<file path="config.mk">
export PLATFORM = asap7
export DESIGN_NAME = muldiv_unit
export DESIGN_NICKNAME = d
export VERILOG_FILES = /design/src/rtl/rv32i_types.sv /design/src/rtl/muldiv_unit.sv
export SDC_FILE = /design/constraint.sdc
export NUM_CORES = 1
export LEC_CHECK = 0
export BUFFER_PORTS_ARGS = -buffer_cell BUFx4_ASAP7_75t_R
export CAP_MARGIN = 20
export CORE_ASPECT_RATIO = 0.7
export CORE_MARGIN = 1.2
export CORE_UTILIZATION = 42
export CORNER = TC
export DETAILED_ROUTE_END_ITERATION = 8
export PLACE_DENSITY_LB_ADDON = 0.1
export SLEW_MARGIN = 5
export SYNTH_ARGS = -nofsm -noshare
export SYNTH_HDL_FRONTEND = slang
export SYNTH_SLANG_ARGS = --single-unit
</file>
<file path="constraint.sdc">
# times in ps, capacitances in fF
create_clock -name clk -period 620 [get_ports clk]
set_input_delay 93 -clock clk [delete_from_list [all_inputs] [get_ports clk]]
set_output_delay 93 -clock clk [all_outputs]
set_load 2 [all_outputs]
</file>
<file path="src/rtl/rv32i_types.sv">
// Shared RV32 types for the EX stage: data word, M-extension funct3 encodings
// and the multiply/divide FSM state so the hazard unit can decode it.
package rv32i_types;

    typedef logic [31:0] rv32i_word;

    typedef enum logic [2:0] {
        mul    = 3'b000,
        mulh   = 3'b001,
        mulhsu = 3'b010,
        mulhu  = 3'b011,
        div    = 3'b100,
        divu   = 3'b101,
        rem    = 3'b110,
        remu   = 3'b111
    } muldiv_funct3_t;

    typedef enum logic [1:0] {
        IDLE = 2'b00,
        CALC = 2'b01,
        FIN  = 2'b10,
        DONE = 2'b11
    } muldiv_state_t;

endpackage

</file>
<file path="src/rtl/muldiv_unit.sv">
// Iterative RV32M multiply/divide: 34-cycle start-to-done (1 cycle for div-by-zero/overflow).
// No backpressure: busy stalls the pipeline combinationally; kill aborts to IDLE.
module muldiv_unit
    import rv32i_types::*;
#(
    parameter int XLEN = 32
) (
    input  logic            clk,
    input  logic            rst,
    input  logic            start,
    input  logic            kill,
    input  muldiv_funct3_t  funct3,
    input  logic [XLEN-1:0] a,
    input  logic [XLEN-1:0] b,
    output logic            busy,
    output logic            done,
    output logic [XLEN-1:0] result
);

    muldiv_state_t  r_state;
    muldiv_state_t  w_next;
    muldiv_funct3_t r_funct3;
    logic [63:0]    r_acc;
    logic [31:0]    r_opb;
    logic [5:0]     r_count;
    logic           r_neg;
    rv32i_word      r_result;

    logic       w_accept;
    logic       w_sign_a, w_sign_b, w_neg_a, w_neg_b, w_res_neg;
    rv32i_word  w_abs_a, w_abs_b;
    logic       w_div0, w_ovf, w_special;
    rv32i_word  w_special_res;

    assign w_sign_a  = funct3 inside {mulh, mulhsu, div, rem};
    assign w_sign_b  = funct3 inside {mulh, div, rem};
    assign w_neg_a   = w_sign_a & a[31];
    assign w_neg_b   = w_sign_b & b[31];
    assign w_abs_a   = w_neg_a ? -a : a;
    assign w_abs_b   = w_neg_b ? -b : b;
    // Remainder takes the dividend's sign; product and quotient take sa^sb.
    assign w_res_neg = (funct3 inside {rem, remu}) ? w_neg_a : (w_neg_a ^ w_neg_b);

    assign w_div0    = funct3[2] & (b == 32'h0);
    assign w_ovf     = (funct3 inside {div, rem}) & (a == 32'h8000_0000) & (b == 32'hFFFF_FFFF);
    assign w_special = w_div0 | w_ovf;
    assign w_special_res = w_div0 ? (funct3[1] ? a : 32'hFFFF_FFFF)
                                  : (funct3[1] ? 32'h0 : 32'h8000_0000);

    assign w_accept = start & ~kill & ((r_state == IDLE) | (r_state == DONE));

    always_comb begin
        w_next = r_state;
        busy   = 1'b0;
        done   = 1'b0;
        case (r_state)
            IDLE, DONE: begin
                done   = (r_state == DONE);
                busy   = w_accept;
                w_next = w_accept ? (w_special ? DONE : CALC) : IDLE;
            end
            CALC: begin
                busy = 1'b1;
                if (r_count == 6'd31) w_next = FIN;
            end
            FIN: begin
                busy   = 1'b1;
                w_next = DONE;
            end
            default: w_next = IDLE;
        endcase
        if (kill) begin
            w_next = IDLE;
            done   = 1'b0;
        end
    end

    always_ff @(posedge clk or posedge rst) begin
        if (rst) r_state <= IDLE;
        else     r_state <= w_next;
    end

    // Multiply: acc = {partial product high, remaining multiplier bits}, shift right.
    logic [32:0] w_mul_sum;
    logic [63:0] w_mul_step;
    assign w_mul_sum  = {1'b0, r_acc[63:32]} + (r_acc[0] ? {1'b0, r_opb} : 33'd0);
    assign w_mul_step = {w_mul_sum, r_acc[31:1]};

    // Divide: acc = {partial remainder, dividend/quotient bits}, shift left.
    logic [32:0] w_div_part, w_div_diff;
    logic [63:0] w_div_step;
    assign w_div_part = r_acc[63:31];
    assign w_div_diff = w_div_part - {1'b0, r_opb};
    assign w_div_step = w_div_diff[32] ? {w_div_part[31:0], r_acc[30:0], 1'b0}
                                       : {w_div_diff[31:0], r_acc[30:0], 1'b1};

    logic [63:0] w_prod_fin;
    rv32i_word   w_quo_fin, w_rem_fin, w_fin_res;
    assign w_prod_fin = r_neg ? -r_acc : r_acc;
    assign w_quo_fin  = r_neg ? -r_acc[31:0]  : r_acc[31:0];
    assign w_rem_fin  = r_neg ? -r_acc[63:32] : r_acc[63:32];
    assign w_fin_res  = (r_funct3 == mul) ? w_prod_fin[31:0]  :
                        !r_funct3[2]      ? w_prod_fin[63:32] :
                        r_funct3[1]       ? w_rem_fin : w_quo_fin;

    always_ff @(posedge clk or posedge rst) begin
        if (rst) begin
            r_funct3 <= mul;
            r_acc    <= '0;
            r_opb    <= '0;
            r_count  <= '0;
            r_neg    <= 1'b0;
            r_result <= '0;
        end else if (w_accept) begin
            r_funct3 <= funct3;
            r_neg    <= w_res_neg;
            r_count  <= '0;
            r_acc    <= {32'h0, funct3[2] ? w_abs_a : w_abs_b};
            r_opb    <= funct3[2] ? w_abs_b : w_abs_a;
            if (w_special) r_result <= w_special_res;
        end else if (r_state == CALC && !kill) begin
            r_acc   <= r_funct3[2] ? w_div_step : w_mul_step;
            r_count <= r_count + 6'd1;
        end else if (r_state == FIN && !kill) begin
            r_result <= w_fin_res;
        end
    end

    assign result = r_result;

endmodule

</file>
<file path="asap7_excerpts/config.mk">
# Excerpt of asap7/config.mk
# The design's config.mk overrides what is set with ?=.
export DONT_USE_CELLS          = *x1p*_ASAP7* *xp*_ASAP7*
export DONT_USE_CELLS          += SDF* ICG*
export IO_PLACER_H             ?= M4
export IO_PLACER_V             ?= M5
export MIN_ROUTING_LAYER       ?= M2
export MIN_CLK_ROUTING_LAYER   ?= M4
export MAX_ROUTING_LAYER       ?= M7
</file>
<file path="asap7_excerpts/tech.lef">
# Excerpt of asap7/lef/asap7_tech_1x_201209.lef
LAYER M1
  TYPE ROUTING ;
  DIRECTION VERTICAL ;
  PITCH 0.036 ;
  WIDTH 0.018 ;
END M1
LAYER M2
  TYPE ROUTING ;
  DIRECTION HORIZONTAL ;
  WIDTH 0.018 ;
  PITCH 0.045 0.036 ;
END M2
LAYER M3
  TYPE ROUTING ;
  DIRECTION VERTICAL ;
  PITCH 0.036 ;
  WIDTH 0.018 ;
END M3
LAYER M4
  TYPE ROUTING ;
  DIRECTION HORIZONTAL ;
  PITCH 0.048 ;
  WIDTH 0.024 ;
END M4
LAYER M5
  TYPE ROUTING ;
  DIRECTION VERTICAL ;
  PITCH 0.048 ;
  WIDTH 0.024 ;
END M5
LAYER M6
  TYPE ROUTING ;
  DIRECTION HORIZONTAL ;
  PITCH 0.064 ;
  WIDTH 0.032 ;
END M6
LAYER M7
  TYPE ROUTING ;
  DIRECTION VERTICAL ;
  PITCH 0.064 ;
  WIDTH 0.032 ;
  TYPE ROUTING ;
  DIRECTION VERTICAL ;
END M7
# Excerpt of asap7/lef/asap7sc7p5t_28_R_1x_220121a.lef
SITE asap7sc7p5t
  CLASS CORE ;
  SIZE 0.054 BY 0.270 ;
END asap7sc7p5t
</file>
<file path="asap7_excerpts/setRC.tcl">
# Excerpt of asap7/setRC.tcl
# kohm/um and fF/um, for estimates until the routed wires are extracted.
set_layer_rc -layer M2 -resistance 4.62311E-02 -capacitance 1.84542E-01
set_layer_rc -layer M3 -resistance 3.63251E-02 -capacitance 1.53955E-01
set_layer_rc -layer M4 -resistance 2.03083E-02 -capacitance 1.89434E-01
set_layer_rc -layer M5 -resistance 1.93005E-02 -capacitance 1.71593E-01
set_layer_rc -layer M6 -resistance 1.18619E-02 -capacitance 1.76146E-01
set_layer_rc -layer M7 -resistance 1.25311E-02 -capacitance 1.47030E-01
set_wire_rc -signal -resistance 3.23151E-02 -capacitance 1.73323E-01
set_wire_rc -clock -resistance 5.13971E-02 -capacitance 1.44549E-01
</file>
<file path="asap7_excerpts/cells.lib">
/* An excerpt, not the whole library; the values are those that the flow read. Cells: for some kinds
   of gate, the type with the most total area after synthesis (run 1). Some cells of the worst setup
   path after layout (run 1) are included. Delay tables are given for some arcs of that path, cut to
   the rows and columns near its slews and loads. Of an arc's conditions, only those that set its
   delay on the path are kept. Units and nominal conditions, the same in each file, are given once.
   Everything else is left out. */
/* asap7/lib/NLDM/asap7sc7p5t_AO_RVT_TT_nldm_211120.lib.gz */
library (asap7sc7p5t_AO_RVT_TT_nldm_211120) {
  delay_model : table_lookup;
  capacitive_load_unit (1,ff);
  leakage_power_unit : "1pW";
  time_unit : "1ps";
  voltage_unit : "1V";
  nom_temperature : 25;
  nom_voltage : 0.7;
  operating_conditions (PVT_0P7V_25C) {
    process : 1;
    temperature : 25;
    voltage : 0.7;
  }
  lu_table_template (delay_template_7x7_x1) {
    variable_1 : input_net_transition;
    variable_2 : total_output_net_capacitance;
  }
  cell (AO21x1_ASAP7_75t_R) {
    area : 0.08748;
    leakage_power () {
      value : 121.333;
    }
    pin (Y) {
      direction : output;
      function : "(A1 * A2) + (B)";
    }
    pin (A1) {
      direction : input;
      capacitance : 0.556025;
    }
    pin (A2) {
      direction : input;
      capacitance : 0.57002;
    }
    pin (B) {
      direction : input;
      capacitance : 0.570737;
    }
  }
  cell (AO221x1_ASAP7_75t_R) {
    area : 0.1458;
    pin (Y) {
      direction : output;
      function : "(A1 * A2) + (B1 * B2) + (C)";
      timing () {
        related_pin : "B1";
        timing_sense : positive_unate;
        timing_type : combinational;
        when : "(A1 * !A2 * B2 * !C)";
        cell_rise (delay_template_7x7_x1) {
          index_1 ("10, 20, 40");
          index_2 ("1.44, 2.88");
          values ( \
            "28.224, 34.6834", \
            "31.3968, 37.8571", \
            "37.0929, 43.5859" \
          );
        }
      }
    }
    pin (A1) {
      direction : input;
      capacitance : 0.47191;
    }
    pin (A2) {
      direction : input;
      capacitance : 0.437606;
    }
    pin (B1) {
      direction : input;
      capacitance : 0.517836;
    }
    pin (B2) {
      direction : input;
      capacitance : 0.484954;
    }
    pin (C) {
      direction : input;
      capacitance : 0.481658;
    }
  }
}
/* asap7/lib/NLDM/asap7sc7p5t_INVBUF_RVT_TT_nldm_220122.lib.gz */
library (asap7sc7p5t_INVBUF_RVT_TT_nldm_211120) {
  lu_table_template (delay_template_7x7_x1) {
    variable_1 : input_net_transition;
    variable_2 : total_output_net_capacitance;
  }
  cell (BUFx2_ASAP7_75t_R) {
    area : 0.0729;
    leakage_power () {
      value : 136.426;
    }
    pin (Y) {
      direction : output;
      function : "A";
    }
    pin (A) {
      direction : input;
      capacitance : 0.534279;
    }
  }
  cell (BUFx6f_ASAP7_75t_R) {
    area : 0.1458;
    pin (Y) {
      direction : output;
      function : "A";
      timing () {
        related_pin : "A";
        timing_sense : positive_unate;
        timing_type : combinational;
        cell_rise (delay_template_7x7_x1) {
          index_1 ("40, 80, 160");
          index_2 ("46.08, 92.16, 184.32");
          values ( \
            "54.9336, 85.8037, 147.427", \
            "61.9693, 92.7839, 154.335", \
            "71.342, 102.21, 164.215" \
          );
        }
      }
    }
    pin (A) {
      direction : input;
      capacitance : 1.20287;
    }
  }
}
/* asap7/lib/NLDM/asap7sc7p5t_OA_RVT_TT_nldm_211120.lib.gz */
library (asap7sc7p5t_OA_RVT_TT_nldm_211120) {
  lu_table_template (delay_template_7x7_x1) {
    variable_1 : input_net_transition;
    variable_2 : total_output_net_capacitance;
  }
  cell (OA21x2_ASAP7_75t_R) {
    area : 0.10206;
    pin (Y) {
      direction : output;
      function : "(A1 * B) + (A2 * B)";
      timing () {
        related_pin : "B";
        timing_sense : positive_unate;
        timing_type : combinational;
        when : "(A1 * !A2)";
        cell_rise (delay_template_7x7_x1) {
          index_1 ("10, 20");
          index_2 ("1.44, 2.88");
          values ( \
            "22.9436, 26.6196", \
            "25.2324, 28.9025" \
          );
        }
      }
    }
    pin (A1) {
      direction : input;
      capacitance : 0.554684;
    }
    pin (A2) {
      direction : input;
      capacitance : 0.584891;
    }
    pin (B) {
      direction : input;
      capacitance : 0.572654;
    }
  }
}
/* asap7/lib/NLDM/asap7sc7p5t_SEQ_RVT_TT_nldm_220123.lib */
library (asap7sc7p5t_SEQ_RVT_TT_nldm_220123) {
  lu_table_template (delay_template_7x7) {
    variable_1 : input_net_transition;
    variable_2 : total_output_net_capacitance;
  }
  cell (DFFASRHQNx1_ASAP7_75t_R) {
    area : 0.37908;
    leakage_power () {
      value : 288.555;
    }
    pin (QN) {
      direction : output;
      function : "IQN";
      timing () {
        related_pin : "CLK";
        timing_sense : non_unate;
        timing_type : rising_edge;
        cell_rise (delay_template_7x7) {
          index_1 ("10, 20");
          index_2 ("5.76, 11.52, 23.04");
          values ( \
            "80.8384, 105.117, 151.12", \
            "84.197, 108.496, 154.343" \
          );
        }
      }
    }
    pin (CLK) {
      direction : input;
      capacitance : 0.462899;
    }
    pin (D) {
      direction : input;
      capacitance : 0.561679;
    }
    pin (RESETN) {
      direction : input;
      capacitance : 0.73979;
    }
    pin (SETN) {
      direction : input;
      capacitance : 1.07945;
    }
    ff (IQN,IQNN) {
      clear : "!SETN";
      clocked_on : "CLK";
      next_state : "!D";
      preset : "!RESETN";
    }
  }
}
/* asap7/lib/NLDM/asap7sc7p5t_SIMPLE_RVT_TT_nldm_211120.lib.gz */
library (asap7sc7p5t_SIMPLE_RVT_TT_nldm_211120) {
  lu_table_template (delay_template_7x7_x1) {
    variable_1 : input_net_transition;
    variable_2 : total_output_net_capacitance;
  }
  cell (AND2x2_ASAP7_75t_R) {
    area : 0.08748;
    leakage_power () {
      value : 149.786;
    }
    pin (Y) {
      direction : output;
      function : "(A * B)";
    }
    pin (A) {
      direction : input;
      capacitance : 0.483326;
    }
    pin (B) {
      direction : input;
      capacitance : 0.526322;
    }
  }
  cell (AND3x1_ASAP7_75t_R) {
    area : 0.08748;
    pin (Y) {
      direction : output;
      function : "(A * B * C)";
      timing () {
        related_pin : "C";
        timing_sense : positive_unate;
        timing_type : combinational;
        cell_rise (delay_template_7x7_x1) {
          index_1 ("20, 40, 80");
          index_2 ("2.88, 5.76, 11.52");
          values ( \
            "36.2138, 48.0218, 70.8849", \
            "39.3041, 51.1692, 74.0579", \
            "43.9505, 56.0574, 79.0223" \
          );
        }
      }
    }
    pin (A) {
      direction : input;
      capacitance : 0.589755;
    }
    pin (B) {
      direction : input;
      capacitance : 0.553015;
    }
    pin (C) {
      direction : input;
      capacitance : 0.55229;
    }
  }
  cell (NOR2x1_ASAP7_75t_R) {
    area : 0.08748;
    pin (Y) {
      direction : output;
      function : "(!A * !B)";
      timing () {
        related_pin : "B";
        timing_sense : negative_unate;
        timing_type : combinational;
        cell_fall (delay_template_7x7_x1) {
          index_1 ("40, 80");
          index_2 ("0.72, 1.44");
          values ( \
            "15.2783, 19.5744", \
            "20.1884, 25.9605" \
          );
        }
      }
    }
    pin (A) {
      direction : input;
      capacitance : 1.00136;
    }
    pin (B) {
      direction : input;
      capacitance : 1.01718;
    }
  }
  cell (XNOR2x2_ASAP7_75t_R) {
    area : 0.16038;
    leakage_power () {
      value : 236.537;
    }
    pin (Y) {
      direction : output;
      function : "(A * B) + (!A * !B)";
      timing () {
        related_pin : "B";
        timing_sense : negative_unate;
        timing_type : combinational;
        when : "!A";
        cell_rise (delay_template_7x7_x1) {
          index_1 ("20, 40");
          index_2 ("2.88, 5.76");
          values ( \
            "36.0274, 42.0367", \
            "40.9712, 46.978" \
          );
        }
      }
    }
    pin (A) {
      direction : input;
      capacitance : 0.972655;
    }
    pin (B) {
      direction : input;
      capacitance : 0.940348;
    }
  }
}
</file>
; Word level (Yosys, flattened, before mapping)
; Cells that the tools add are included.
[totals]
word_cells = 88
inputBits = 71
output_inout_bits = 34
ff_bits = 140
[classes]
add_sub_neg = 8
n_reduce_logical = 15
n_eq_ne = 14
muxes = 33
n_bitwise = 11
[ops]
columns = op, count
row1 = $mux 32, 17
row2 = $mux 64, 5
row3 = $neg 32->32, 4
row4 = $eq 32x32->1 const B, 2
row5 = $neg 64->64, 1
row6 = $add 32x32->33, 1
row7 = $sub 33x32->33, 1
row8 = $logic_not 32->1, 1
row9 = $mux 6, 2
row10 = $eq 3x3->1 const B, 3
row11 = $mux 2, 4
row12 = $reduce_bool 2->1, 4
row13 = $and 1x1->1, 7
row14 = $add 6x1->6 const B, 1
row15 = $eq 6x5->1 const B, 1
row16 = $pmux 2 s3, 1
row17 = $eq 2x2->1 const B, 2
row18 = $reduce_bool 4->1, 1
row19 = $reduce_or 2->1, 2
row20 = $eq 3x1->1 const B, 1
row21 = $eq 3x2->1 const B, 1
row22 = $logic_not 3->1, 1
row23 = $mux 1, 3
row24 = $ne 3x3->1 const B, 1
row25 = other kinds (12), 14

; Depth between registers and ports, before layout
; Gate-level depths: netlist (run 1).
[logic_depth]
ltp_word = 9
ltp_mapped = 18

; Worst setup path after synthesis (run 1)
; No wires, ideal clock.
[synth_timing]
path_type = reg2reg
startpoint = reg r_acc[0]
endpoint = reg r_acc[59]
required_ps = 591.4
setup_ps = 28.6
stages_incl_launch_ff = 19
path_slack_ps = -29.3
t_arrival_ps = 620.7
synth_period_minus_slack_ps = 649.3
cell_sequence = DFFASRHQNx1 BUFx2 BUFx2 BUFx2 BUFx2 BUFx2 BUFx2 OR3x1 FAx1 INVx1 AO21x1 OA33x2 NAND3x1 AO221x1 AO31x2 AO31x2 XNOR2x2 AO21x1 OAI22x1
[synth_via]
elab_chain_len = 5
[synth_lines]
columns = item, line_no
row1 = "start, declared", muldiv_unit.sv:23  ; logic [63:0] r_acc;
row2 = "start signal, assigned", muldiv_unit.sv:118  ; r_acc <= {32'h0, funct3[2] ? w_abs_a : w_abs_b};
row3 = "start signal, assigned", muldiv_unit.sv:122  ; r_acc <= r_funct3[2] ? w_div_step : w_mul_step;
row4 = $mux 32, muldiv_unit.sv:86  ; assign w_mul_sum = {1'b0, r_acc[63:32]} + (r_acc[0] ? {1'b0, r_opb} : 33'd0);
row5 = $add 32x32->33, muldiv_unit.sv:86
row6 = $mux 64, muldiv_unit.sv:122
row7 = $mux 64, muldiv_unit.sv:121  ; end else if (r_state == CALC && !kill) begin
row8 = $mux 64, muldiv_unit.sv:114  ; end else if (w_accept) begin
; Every way passes these cells. The select of a mux whose other input is x is not followed.
; A chain may end at the register's enable or synchronous reset.

; Final worst setup path (run 1)
[layout_timing]
startpoint = reg r_acc[0]
endpoint = reg r_acc[63]
; The elaborated chain is that of the path after synthesis.

; The excerpt's cells in the synthesized netlist (run 1)
[synth_cells_by_type]
columns = cell, count, total_area_um2
row1 = DFFASRHQNx1, 140, 53.071
row2 = XNOR2x2, 225, 36.086
row3 = AO21x1, 282, 24.669
row4 = AND2x2, 168, 14.697
row5 = BUFx2, 177, 12.903
row6 = OA21x2, 114, 11.635
row7 = AND3x1, 104, 9.098
row8 = NOR2x1, 88, 7.698
row9 = AO221x1, 30, 4.374
row10 = BUFx6f, 2, 0.292
row11 = other types (33), 928, 96.549
row12 = total, 2258, 271.071

; Cell delays on the worst setup path of the routed design (run 1)
; Loads are pin plus wire capacitance. Wire resistance can move a delay away from a plain table lookup.
[layout_launch]
path_type = reg2reg
launch_clock_arrival_ps = 85.7
[layout_path_arcs]
columns = cell, pins, edges, wire_delay_in_ps, input_transition_ps, fanout, load_cap_fF, arc_delay_ps
row1 = DFFASRHQNx1, CLK to QN, rise to rise, 0.0, 13.5, 10, 8.10, 91.2
row2 = BUFx6f, A to Y, rise to rise, 1.7, 86.3, 57, 54.81, 48.5
row3 = BUFx3, A to Y, rise to rise, 49.8, 173.9, 15, 17.19, 62.0
row4 = NOR2x1, B to Y, rise to fall, 4.0, 63.1, 1, 0.88, 19.2
row5 = XNOR2x2, B to Y, fall to rise, 0.1, 24.0, 5, 3.77, 38.6
row6 = AO32x1, A2 to Y, rise to rise, 0.6, 23.3, 3, 3.34, 38.9
row7 = AND3x1, C to Y, rise to rise, 0.5, 36.8, 3, 3.18, 39.9
row8 = AND3x1, B to Y, rise to rise, 0.3, 34.5, 1, 0.70, 29.0
row9 = AO221x1, B1 to Y, rise to rise, 0.1, 12.9, 2, 2.79, 34.9
row10 = AO32x1, A1 to Y, rise to rise, 0.7, 31.5, 1, 0.95, 30.9
row11 = OA21x2, B to Y, rise to rise, 0.1, 16.8, 1, 0.66, 22.5
row12 = AO32x1, A1 to Y, rise to rise, 0.1, 9.3, 1, 0.78, 23.8
[layout_capture]
t_arrival_ps = 623.1
required_ps = 680.9
path_slack_ps = 57.8

==> results.sh, run 1 <==
export IMPL_status="finished clean"
export IMPL_drc=0
export IMPL_grt_pass1_wl_um=12300
export IMPL_fin_setup_tns_ps=0
export IMPL_grt_start_max_net_pins=88
export IMPL_end_kind="flop"
export IMPL_coreArea_um2=638.0
export IMPL_rsz0062_at_grt="no"
export IMPL_slew_headroom_pct=6.722
export IMPL_first_pass_iters=4
export IMPL_drv_cap=0
export IMPL_ys_async_sr_fraction_pct=100.0
export IMPL_fin_crit_sh_pct=90.68
export IMPL_final_min_clock_period_ps=562.2
export IMPL_ir_worst_vdd_mv=4.065
export IMPL_std_cell_rows=78
export IMPL_cts_sinks=140
export IMPL_synthFlopType="DFFASRHQNx1"
export IMPL_die_area_um2=775.0
export IMPL_critical_path_peak_fanout=57
export IMPL_wl_um=8687
export IMPL_cts_tree="done"
export IMPL_wl_per_cell_um=3.322
export IMPL_p_leak_nw=239.8
export IMPL_ys_top_cells_by_count="AO21x1 (282), XNOR2x2 (225), BUFx2 (177), INVx1 (170), AND2x2 (168)"
export IMPL_synth_distinct_cells=43
export IMPL_syn_cell_area_um2=271.1
export IMPL_cts_inserted_buffers=17
export IMPL_clock_latency_ps=86
export IMPL_slew_violations=0
export IMPL_grt_overflow=0
export IMPL_setup_violations_final=0
export IMPL_synth_most_common_cell="AO21x1"
export IMPL_num_antenna_cells=0
export IMPL_min_path_type="input pin to async pin"
export IMPL_synth_area_top_cells="DFFASRHQNx1 (20%), XNOR2x2 (13%), AO21x1 (9.1%)"
export IMPL_wl_m2_um=3667
export IMPL_cts_root_buf="BUFx8"
export IMPL_path_clk_slew_ps=13
export IMPL_grt_use_total_pct=13.05
export IMPL_nNetsFinal=2479
export IMPL_die_width_um=32.76
export IMPL_syn_mean_instance_area_um2=0.1200
export IMPL_first_global_vias=19600
export IMPL_yosysWarnings=1
export IMPL_holdWs_ps=39.60
export IMPL_place_gp_congestion=0.6217
export IMPL_drt_iter0_drc=600
export IMPL_clock_skew_ps=9.332
export IMPL_hold_violations=0
export IMPL_io_pins=105
export IMPL_num_vias=23570
export IMPL_start_util_pct=42.49
export IMPL_arrival_ps=623
export IMPL_synth_seq_cells=140
export IMPL_clockBufferDepth=2
export IMPL_postCtsSetupBuffers=0
export IMPL_dp_hpwl_um=6751
export IMPL_synth_seq_area_share_pct=19.58
export IMPL_r2r_slack_ps=58
export IMPL_powerDensity_nw_per_um2=12570
export IMPL_die_h_um=23.66
export IMPL_via_per_inst=9.014
export IMPL_fill_cells=3415
export IMPL_htree_num_levels=4
export IMPL_cts_resized_gates=0
export IMPL_wl_m4_um=1058
export IMPL_fmax_mhz=1779
export IMPL_final_antenna_net_count=0
export IMPL_m3WireLength_um=3768
export IMPL_ctsHoldBuffers=0
export IMPL_tightest_slew_ps=298.5
export IMPL_cp_start_kind="flop"
export IMPL_syn_to_final_growth_pct=8.418
export IMPL_netlist_area_leader_share_pct=19.58
export IMPL_drive_gt1_share_pct=41.46
export IMPL_synthCells=2258
export IMPL_port_buffers=104
export IMPL_yosysTopAreaCell="DFFASRHQNx1"
export IMPL_required_ps=681
export IMPL_critPathKind="flop to flop"
export IMPL_rr_worst_depth=11
critical path, stage by stage (launching register included):
cell and delay, ps:
DFFASRHQNx1 91, BUFx6f 48, BUFx3 62, NOR2x1 19, XNOR2x2 39, AO32x1 39
AND3x1 40, AND3x1 29, AO221x1 35, AO32x1 31, OA21x2 22, AO32x1 24
where the power goes:
| group | total, mW | switching, mW | internal (mW) | leakage [nW] |
|---|---|---|---|---|
| sequential | 0.644 | 0.220 | 0.424 | 24.5 |
| clock | 0.355 | 0.141 | 0.214 | 10.6 |
| combinational | 2.70 | 1.30 | 1.40 | 205 |
| total | 3.69 | 1.66 | 2.03 | 240 |
sequential cells by signal, indices dropped and copies added (netlist names):
| register | cells |
|---|---|
| result | 32 |
| r_state | 2 |
| r_opb | 32 |
| r_funct3 | 3 |
| r_acc | 64 |
| r_neg | 1 |
| r_count | 6 |
layout make-up:
class                      count  area, um2  area share [%]
multi-input combinational   1764      197.0           67.02
sequential                   140      53.07           18.06
timing repair buffer         172      17.20           5.854
inverter                     171      7.567           2.575
tie                          140      6.124           2.084
clock buffer                  22      6.065           2.064
tap                          196      5.715           1.945
clock inverter                10      1.166          0.3969
cell usage in the layout, fill, tap and decap left out, types with 10 or more instances in the layout:
| cell | count |
|---|---|
| TIEHIx1 | 140 |
| NOR2x1 | 88 |
| INVx1 | 167 |
| AND2x2 | 168 |
| DFFASRHQNx1 | 140 |
| OR4x1 | 17 |
| AO32x1 | 48 |
| AND5x1 | 16 |
| BUFx3 | 58 |
| OAI21x1 | 42 |
| AOI22x1 | 12 |
| OR2x2 | 67 |
| BUFx16f | 16 |
| BUFx4 | 104 |
| XNOR2x2 | 225 |
| AO22x1 | 20 |
| XOR2x2 | 43 |
| OA21x2 | 114 |
| AOI21x1 | 70 |
| NAND2x1 | 105 |
| AO221x1 | 30 |
| AND3x1 | 104 |
| AO21x1 | 282 |
| AND4x1 | 41 |
| OA211x2 | 90 |
| OR3x1 | 58 |
| OA31x2 | 10 |
| MAJx2 | 37 |
cell families (layout without fill, tap and decap cells):
group,Yosys count,count (layout),synth area share [%]
simple gates,686,686,23.07
flops,140,140,19.58
fa+ha+maj,39,39,1.942
compound gates,771,771,31.80
xor+xnor,268,268,15.86
buf+inv,353,375,7.740
other cells,1,140,0.01614
routing by layer:
layer | up-vias | track usage (%) | part of all wire [%]
M7 | - | 0 | 0
M6 | 0 | 0 | 0.023
M5 | 7 | 2.135 | 2.2
M4 | 178 | 4.344 | 12
M3 | 1779 | 23.35 | 43
M2 | 13480 | 34.19 | 42
M1 | 8131 | - | -
final timing paths:
path / from / to
worst min register to register: result[19] / result[19]
min in group clk: kill / r_state[1]
worst max-delay path: r_acc[0] / r_acc[63]
max in group asynchronous: rst / r_acc[63]
worst max register to register: r_acc[0] / r_acc[63]
worst min-delay path: rst / r_acc[7]
through the flow:
step / power (mW) / worst slack, ps / utilization (%) / instances / cell area (um2)
finish: 3.694 / 57.79 / 46.06 / 2615 / 293.9
detailed placement: 3.302 / 32.73 / 44.93 / 2583 / 286.7
floorplan: 2.903 / 2.360 / - / 2397 / 277.2
CTS: 3.663 / 85.24 / 46.06 / 2615 / 293.9
global placement: 3.292 / 39.33 / 44.93 / 2583 / 286.7
global route: 3.807 / 54.80 / 46.06 / 2615 / 293.9
Power figures use the tool's default switching activity.
==> inputs of run 2 (changes only) <==
--- a/config.mk
+++ b/config.mk
@@ -5,6 +5,7 @@
 export SDC_FILE = /design/constraint.sdc
 export NUM_CORES = 1
 export LEC_CHECK = 0
+export ABC_AREA = 1
 export BUFFER_PORTS_ARGS = -buffer_cell BUFx4_ASAP7_75t_R
 export CAP_MARGIN = 20
 export CORE_ASPECT_RATIO = 0.7
==> run 2 against run 1 <==
  * Setup slack better by 9.7 ps
  * Fmax increased by 1.8%
  * Critical path type unchanged
  * Critical endpoint is now r_acc[60]
  * Total power up 15%
  * Synthesized cell count up 19%
==> results.sh, run 2 <==
export IMPL_nNetsFinal=2938
export IMPL_multi_input_area_um2=216.1
export IMPL_yosysTopAreaCell="DFFASRHQNx1"
export IMPL_ir_worst_vdd_mv=4.839
export IMPL_clock_skew_ps=9.159
export IMPL_first_pass_iters=4
export IMPL_drive_gt1_share_pct=22.69
export IMPL_rsz0062_at_grt="no"
export IMPL_powerDensity_nw_per_um2=13290
export IMPL_cp_common_cell="NAND2x1"
export IMPL_synth_fa_ha_area_share_pct=0.4037
export IMPL_drc=0
export IMPL_syn_to_final_growth_pct=8.060
export IMPL_fin_setup_tns_ps=0
export IMPL_grt_pass1_wl_um=13840
export IMPL_cts_resized_gates=0
export IMPL_slowest_stage="DFFASRHQNx1"
export IMPL_wl_um=9795
export IMPL_grt_start_max_net_pins=136
export IMPL_ys_top_cells_by_count="INVx1 (362), NAND2x1 (331), NOR2x1 (278), AOI21x1 (238), AO21x1 (221)"
export IMPL_first_global_vias=21600
export IMPL_ys_async_sr_fraction_pct=100.0
export IMPL_synth_seq_area_share_pct=17.92
export IMPL_syn_cell_area_um2=296.1
export IMPL_required_ps=682
export IMPL_dpl_instance_area_um2=312.6
export IMPL_num_antenna_cells=0
export IMPL_yosys_area_share_xor_xnor_pct=8.778
export IMPL_cts_inserted_buffers=17
export IMPL_coreArea_um2=692.1
export IMPL_cp_start_kind="flop"
export IMPL_via_per_inst=8.304
export IMPL_synth_area_top_cells="DFFASRHQNx1 (18%), NAND2x1 (9.8%), AOI21x1 (9.4%)"
export IMPL_drt_iter0_drc=456
export IMPL_num_vias=25590
export IMPL_ctsHoldBuffers=0
export IMPL_p_leak_nw=243.7
export IMPL_largest_register_ffs=64
export IMPL_postCtsSetupBuffers=0
export IMPL_ff_latch_area_um2=53.07
export IMPL_die_area_um2=840.3
export IMPL_stdcell_area_um2=320.0
export IMPL_fin_crit_sh_pct=89.11
export IMPL_grt_use_total_pct=13.62
export IMPL_synth_compound_area_share_pct=33.00
export IMPL_synth_most_common_cell="INVx1"
export IMPL_slew_violations=0
export IMPL_start_util_pct=42.79
export IMPL_critPathKind="flop to flop"
export IMPL_clock_latency_ps=86
export IMPL_status="finished clean"
export IMPL_netlist_area_leader_share_pct=17.92
export IMPL_power_mw=4.253
export IMPL_final_antenna_net_count=0
export IMPL_grt_overflow=0
export IMPL_port_buffers=104
export IMPL_synthSimpleGateAreaFrac_pct=30.79
export IMPL_wl_per_cell_um=3.179
export IMPL_synth_comb_area_leader="compound AO/OA/AOI/OAI gates"
export IMPL_setup_violations_final=0
export IMPL_m3WireLength_um=4087
export IMPL_cp_slowest_stage_delay_ps=81
export IMPL_syn_mean_instance_area_um2=0.1098
export IMPL_wl_m2_um=4011
export IMPL_htree_num_levels=4
export IMPL_cts_root_buf="BUFx8"
export IMPL_fmax_mhz=1810
export IMPL_drv_cap=0
export IMPL_synth_distinct_cells=46
export IMPL_io_pins=105
export IMPL_place_gp_congestion=0.6698
export IMPL_synthCells=2698
export IMPL_path_clk_slew_ps=14
export IMPL_die_width_um=34.14
export IMPL_cts_tree="done"
export IMPL_path_cells="INVx1 > NAND2x1 > INVx1 > FAx1 > NAND2x1 > AOI21x1 > NAND2x1 > AOI21x1 > OAI21x1 > NAND2x1 > NAND2x2 > NAND2x2 > BUFx6f > NAND2x1 > AOI21x1 > NOR2x1 > OAI21x1"
export IMPL_critical_path_peak_fanout=44
export IMPL_final_common_cell="INVx1"
export IMPL_end_kind="flop"
export IMPL_yosysWarnings=1
export IMPL_die_h_um=24.62
export IMPL_hold_violations=0
export IMPL_clockBufferDepth=2
export IMPL_synth_seq_cells=140
export IMPL_dp_hpwl_um=7987
export IMPL_holdWs_ps=13.31
export IMPL_mostFrequentLayoutCells="INVx1 (359), NAND2x1 (331), NOR2x1 (278)"
export IMPL_wl_m4_um=1492
export IMPL_synthFlopType="DFFASRHQNx1"
export IMPL_fill_cells=3806
export IMPL_largest_register="r_acc"
export IMPL_min_path_type="input pin to async pin"
export IMPL_arrival_ps=614
export IMPL_std_cell_rows=81
export IMPL_final_min_clock_period_ps=552.5
export IMPL_slew_headroom_pct=29.07
export IMPL_tightest_slew_ps=227.0
export IMPL_cts_sinks=140
-- run 2: worst max-delay path: cells and delay by family, from the launching register on --
| family | cells | cell delay [ps] |
|---|---|---|
| AOI/OAI and AO/OA | 5 | 108 |
| DFF | 1 | 81 |
| and+or+nand+nor | 8 | 188 |
| adders and majority gates | 1 | 35 |
| buffers and inverters | 3 | 76 |
-- run 2: final cells by class --
cell class	instances	share of cell area (%)
Clock inverter	9	0.2233
Sequential cell	140	16.58
Timing Repair Buffer	149	4.893
Tap cell	203	1.850
Clock buffer	23	1.941
Multi-Input combinational cell	2050	67.52
Tie cell	140	1.914
Inverter	367	5.071
-- run 2: stage by stage --
| stage | instances | utilization, % | setup slack, ps |
|---|---|---|---|
| after floorplan | 2837 | - | 148.6 |
| after global placement | 3048 | 45.18 | 93.86 |
| after detailed placement | 3048 | 45.18 | 89.00 |
| after CTS | 3080 | 46.18 | 87.08 |
| after global routing | 3081 | 46.24 | 48.30 |
| final | 3081 | 46.24 | 67.49 |
-- run 2: worst paths after layout --
path / startpoint / slack, ps / cells past startpoint / to
min in group clk: kill / 45 / 3 / r_state[1]
worst max-delay path: r_opb[0] / 67 / 17 / r_acc[60]
max in group asynchronous: rst / 426 / 4 / r_acc[33]
worst min-delay path: rst / 13 / 2 / result[27]
worst min register to register: result[21] / 59 / 1 / result[21]
worst max register to register: r_opb[0] / 67 / 17 / r_acc[60]
-- run 2: logic make-up (layout without fill, tap and decap cells) --
group,Yosys count,count (layout)
simple gates,1000,1000
compound gates,880,880
buf+inv,507,548
xor+xnor,162,162
flops,140,140
fa+ha+maj,8,8
other cells,1,140
-- run 2: routing by layer --
| layer | GRT usage [%] | part of all wire, % |
|---|---|---|
| M6 | 0.1163 | 0.13 |
| M5 | 1.942 | 1.9 |
| M4 | 6.347 | 15 |
| M7 | 0 | 0 |
| M2 | 35.67 | 41 |
| M3 | 23.21 | 42 |
-- run 2: power breakdown --
part	total [mW]	switching [mW]	internal, mW
registers	0.648	0.220	0.428
clock network	0.353	0.137	0.215
logic	3.25	1.92	1.33
total	4.25	2.28	1.97
==> inputs of run 3 (changes only) <==
--- a/config.mk
+++ b/config.mk
@@ -13,7 +13,7 @@
 export CORE_UTILIZATION = 42
 export CORNER = TC
 export DETAILED_ROUTE_END_ITERATION = 8
-export PLACE_DENSITY_LB_ADDON = 0.1
+export PLACE_DENSITY = 0.71
 export SLEW_MARGIN = 5
 export SYNTH_ARGS = -nofsm -noshare
 export SYNTH_HDL_FRONTEND = slang
==> run 3 against run 2 <==
  * Largest cell class unchanged
  * Global-route usage down 0.77 points
  * Sequential share of layout area about the same
  * Cell count is essentially flat
  * Core utilization about the same
  * Register-to-register slack improved by 41 ps
  * Setup slack improved by 41 ps
==> results.sh, run 3 (synthesis gave the netlist of run 2 again) <==
export IMPL_drc=0
export IMPL_drt_iter0_drc=562
export IMPL_first_global_vias=20910
export IMPL_hold_violations=0
export IMPL_comb_power_share_pct=76.5
export IMPL_wl_m2_um=3400
export IMPL_drive_gt1_share_pct=22.64
export IMPL_final_min_clock_period_ps=511.4
export IMPL_num_vias=25460
export IMPL_critPathKind="flop to flop"
export IMPL_slew_violations=0
export IMPL_ir_worst_vdd_mv=6.884
export IMPL_clock_skew_ps=10.23
export IMPL_r2r_start="r_acc[31]"
export IMPL_place_gp_congestion=0.6749
export IMPL_cts_inserted_buffers=17
export IMPL_clock_power_share_pct=8.3
export IMPL_std_cell_rows=81
export IMPL_coreArea_um2=692.1
export IMPL_cp_endpoint="r_acc[33]"
export IMPL_rr_worst_depth=15
export IMPL_critPathBufInv=2
export IMPL_io_pins=105
export IMPL_cp_top_family="simple AND/OR/NAND/NOR gates"
export IMPL_status="finished clean"
export IMPL_fin_crit_sh_pct=82.49
export IMPL_first_pass_iters=4
export IMPL_grt_pass1_wl_um=13160
export IMPL_min_path_type="input pin to async pin"
export IMPL_grt_overflow=0
export IMPL_start_util_pct=42.79
export IMPL_htree_num_levels=4
export IMPL_slowest_stage="DFFASRHQNx1"
export IMPL_num_antenna_cells=0
export IMPL_drv_cap=0
export IMPL_critical_path_peak_fanout=17
export IMPL_clock_latency_ps=87
export IMPL_port_buffers=104
export IMPL_dpl_instance_area_um2=312.3
export IMPL_cts_resized_gates=0
export IMPL_crit_path_start="r_acc[31]"
export IMPL_m3WireLength_um=3551
export IMPL_die_h_um=24.62
export IMPL_syn_to_final_growth_pct=7.951
export IMPL_cts_sinks=140
export IMPL_topRoutingLayerUsed="M6"
export IMPL_path_clk_slew_ps=15
export IMPL_wl_m4_um=2103
export IMPL_r2r_slack_ps=109
export IMPL_p_leak_nw=243.1
export IMPL_die_area_um2=840.3
export IMPL_r2r_end="r_acc[33]"
export IMPL_pwr_share_seq_pct=15.2
export IMPL_required_ps=676
export IMPL_rsz0062_at_grt="no"
export IMPL_via_per_inst=8.269
export IMPL_wl_um=9235
export IMPL_slew_headroom_pct=39.14
export IMPL_clockBufferDepth=2
export IMPL_grt_use_total_pct=12.84
export IMPL_cp_slowest_stage_delay_ps=78
export IMPL_final_common_cell="INVx1"
export IMPL_nNetsFinal=2937
export IMPL_cp_common_cell="NAND2x1"
export IMPL_mostFrequentLayoutCells="INVx1 (359), NAND2x1 (331), NOR2x1 (278)"
export IMPL_end_kind="flop"
export IMPL_largest_register_ffs=64
export IMPL_path_cells="NAND2x1 > INVx1 > FAx1 > NAND2x1 > AOI21x1 > NAND2x1 > AOI21x1 > OAI21x1 > NAND2x1 > NAND2x2 > NAND2x2 > BUFx6f > OA21x2 > AOI21x1 > OAI21x1"
export IMPL_postCtsSetupBuffers=0
export IMPL_intPower_mw=1.964
export IMPL_wl_per_cell_um=2.999
export IMPL_place_inst=3047
export IMPL_final_antenna_net_count=0
export IMPL_cp_num_cells=15
export IMPL_powerDensity_nw_per_um2=13210
export IMPL_cts_tree="done"
export IMPL_dp_hpwl_um=7569
export IMPL_holdWs_ps=41.57
export IMPL_ctsHoldBuffers=0
export IMPL_die_width_um=34.14
export IMPL_p_sw_share_pct=53.48
export IMPL_stdcell_area_um2=319.7
export IMPL_cts_root_buf="BUFx8"
export IMPL_stdcell_count=3079
export IMPL_largest_register="r_acc"
export IMPL_fmax_mhz=1955
export IMPL_arrival_ps=567
export IMPL_setup_violations_final=0
export IMPL_grt_start_max_net_pins=91
export IMPL_net_switching_power_mw=2.259
export IMPL_tightest_slew_ps=194.7
export IMPL_fin_setup_tns_ps=0
export IMPL_cp_start_kind="flop"
## run 3: cell count changes in the layout (fill, tap and decap cells not counted), sizes merged
| cell | change |
|---|---|
| INV | +2 |
| BUF | -4 |
## run 3: power by group through the flow
| stage | combinational, mW | sequential (mW) | clock [mW] |
|---|---|---|---|
| after floorplan | 2.83 | 0.526 | 0 |
| after global placement | 3.16 | 0.640 | 0 |
| after detailed placement | 3.17 | 0.639 | 0 |
| after CTS | 3.18 | 0.635 | 0.351 |
| after global routing | 3.34 | 0.647 | 0.360 |
| final | 3.23 | 0.641 | 0.352 |
## run 3: through the flow
stage | utilization, % | worst slack, ps | total power, mW
CTS | 46.13 | 119.5 | 4.163
finish | 46.19 | 108.6 | 4.223
floorplan | - | 148.6 | 3.359
detailed placement | 45.13 | 122.6 | 3.808
global route | 46.19 | 94.37 | 4.345
global placement | 45.13 | 126.8 | 3.796
## run 3: how the worst min path moves through the flow
stage | endpoint | depth (start not counted) | slack [ps]
floorplan | result[13] | 1 | 56
global placement | result[13] | 1 | 59
global route | r_acc[62] | 2 | 43
finish | r_acc[62] | 2 | 42
detailed placement | result[13] | 1 | 59
CTS | r_state[1] | 3 | 42
## run 3: cell type report
type                            instances  area (um2)
Tap cell                              203       5.919
Inverter                              367       16.23
Fill cell                            3623       372.4
Multi-Input combinational cell       2050       216.1
Clock inverter                         11       1.035
Sequential cell                       140       53.07
Clock buffer                           20       5.890
Tie cell                              140       6.124
Timing Repair Buffer                  148       15.34
## run 3: layer usage
layer	GRT usage [%]	vias up
M6	0.6759	0
M1	-	9075
M5	1.122	28
M2	33.70	13610
M3	19.85	2553
M4	8.931	200
M7	0	-
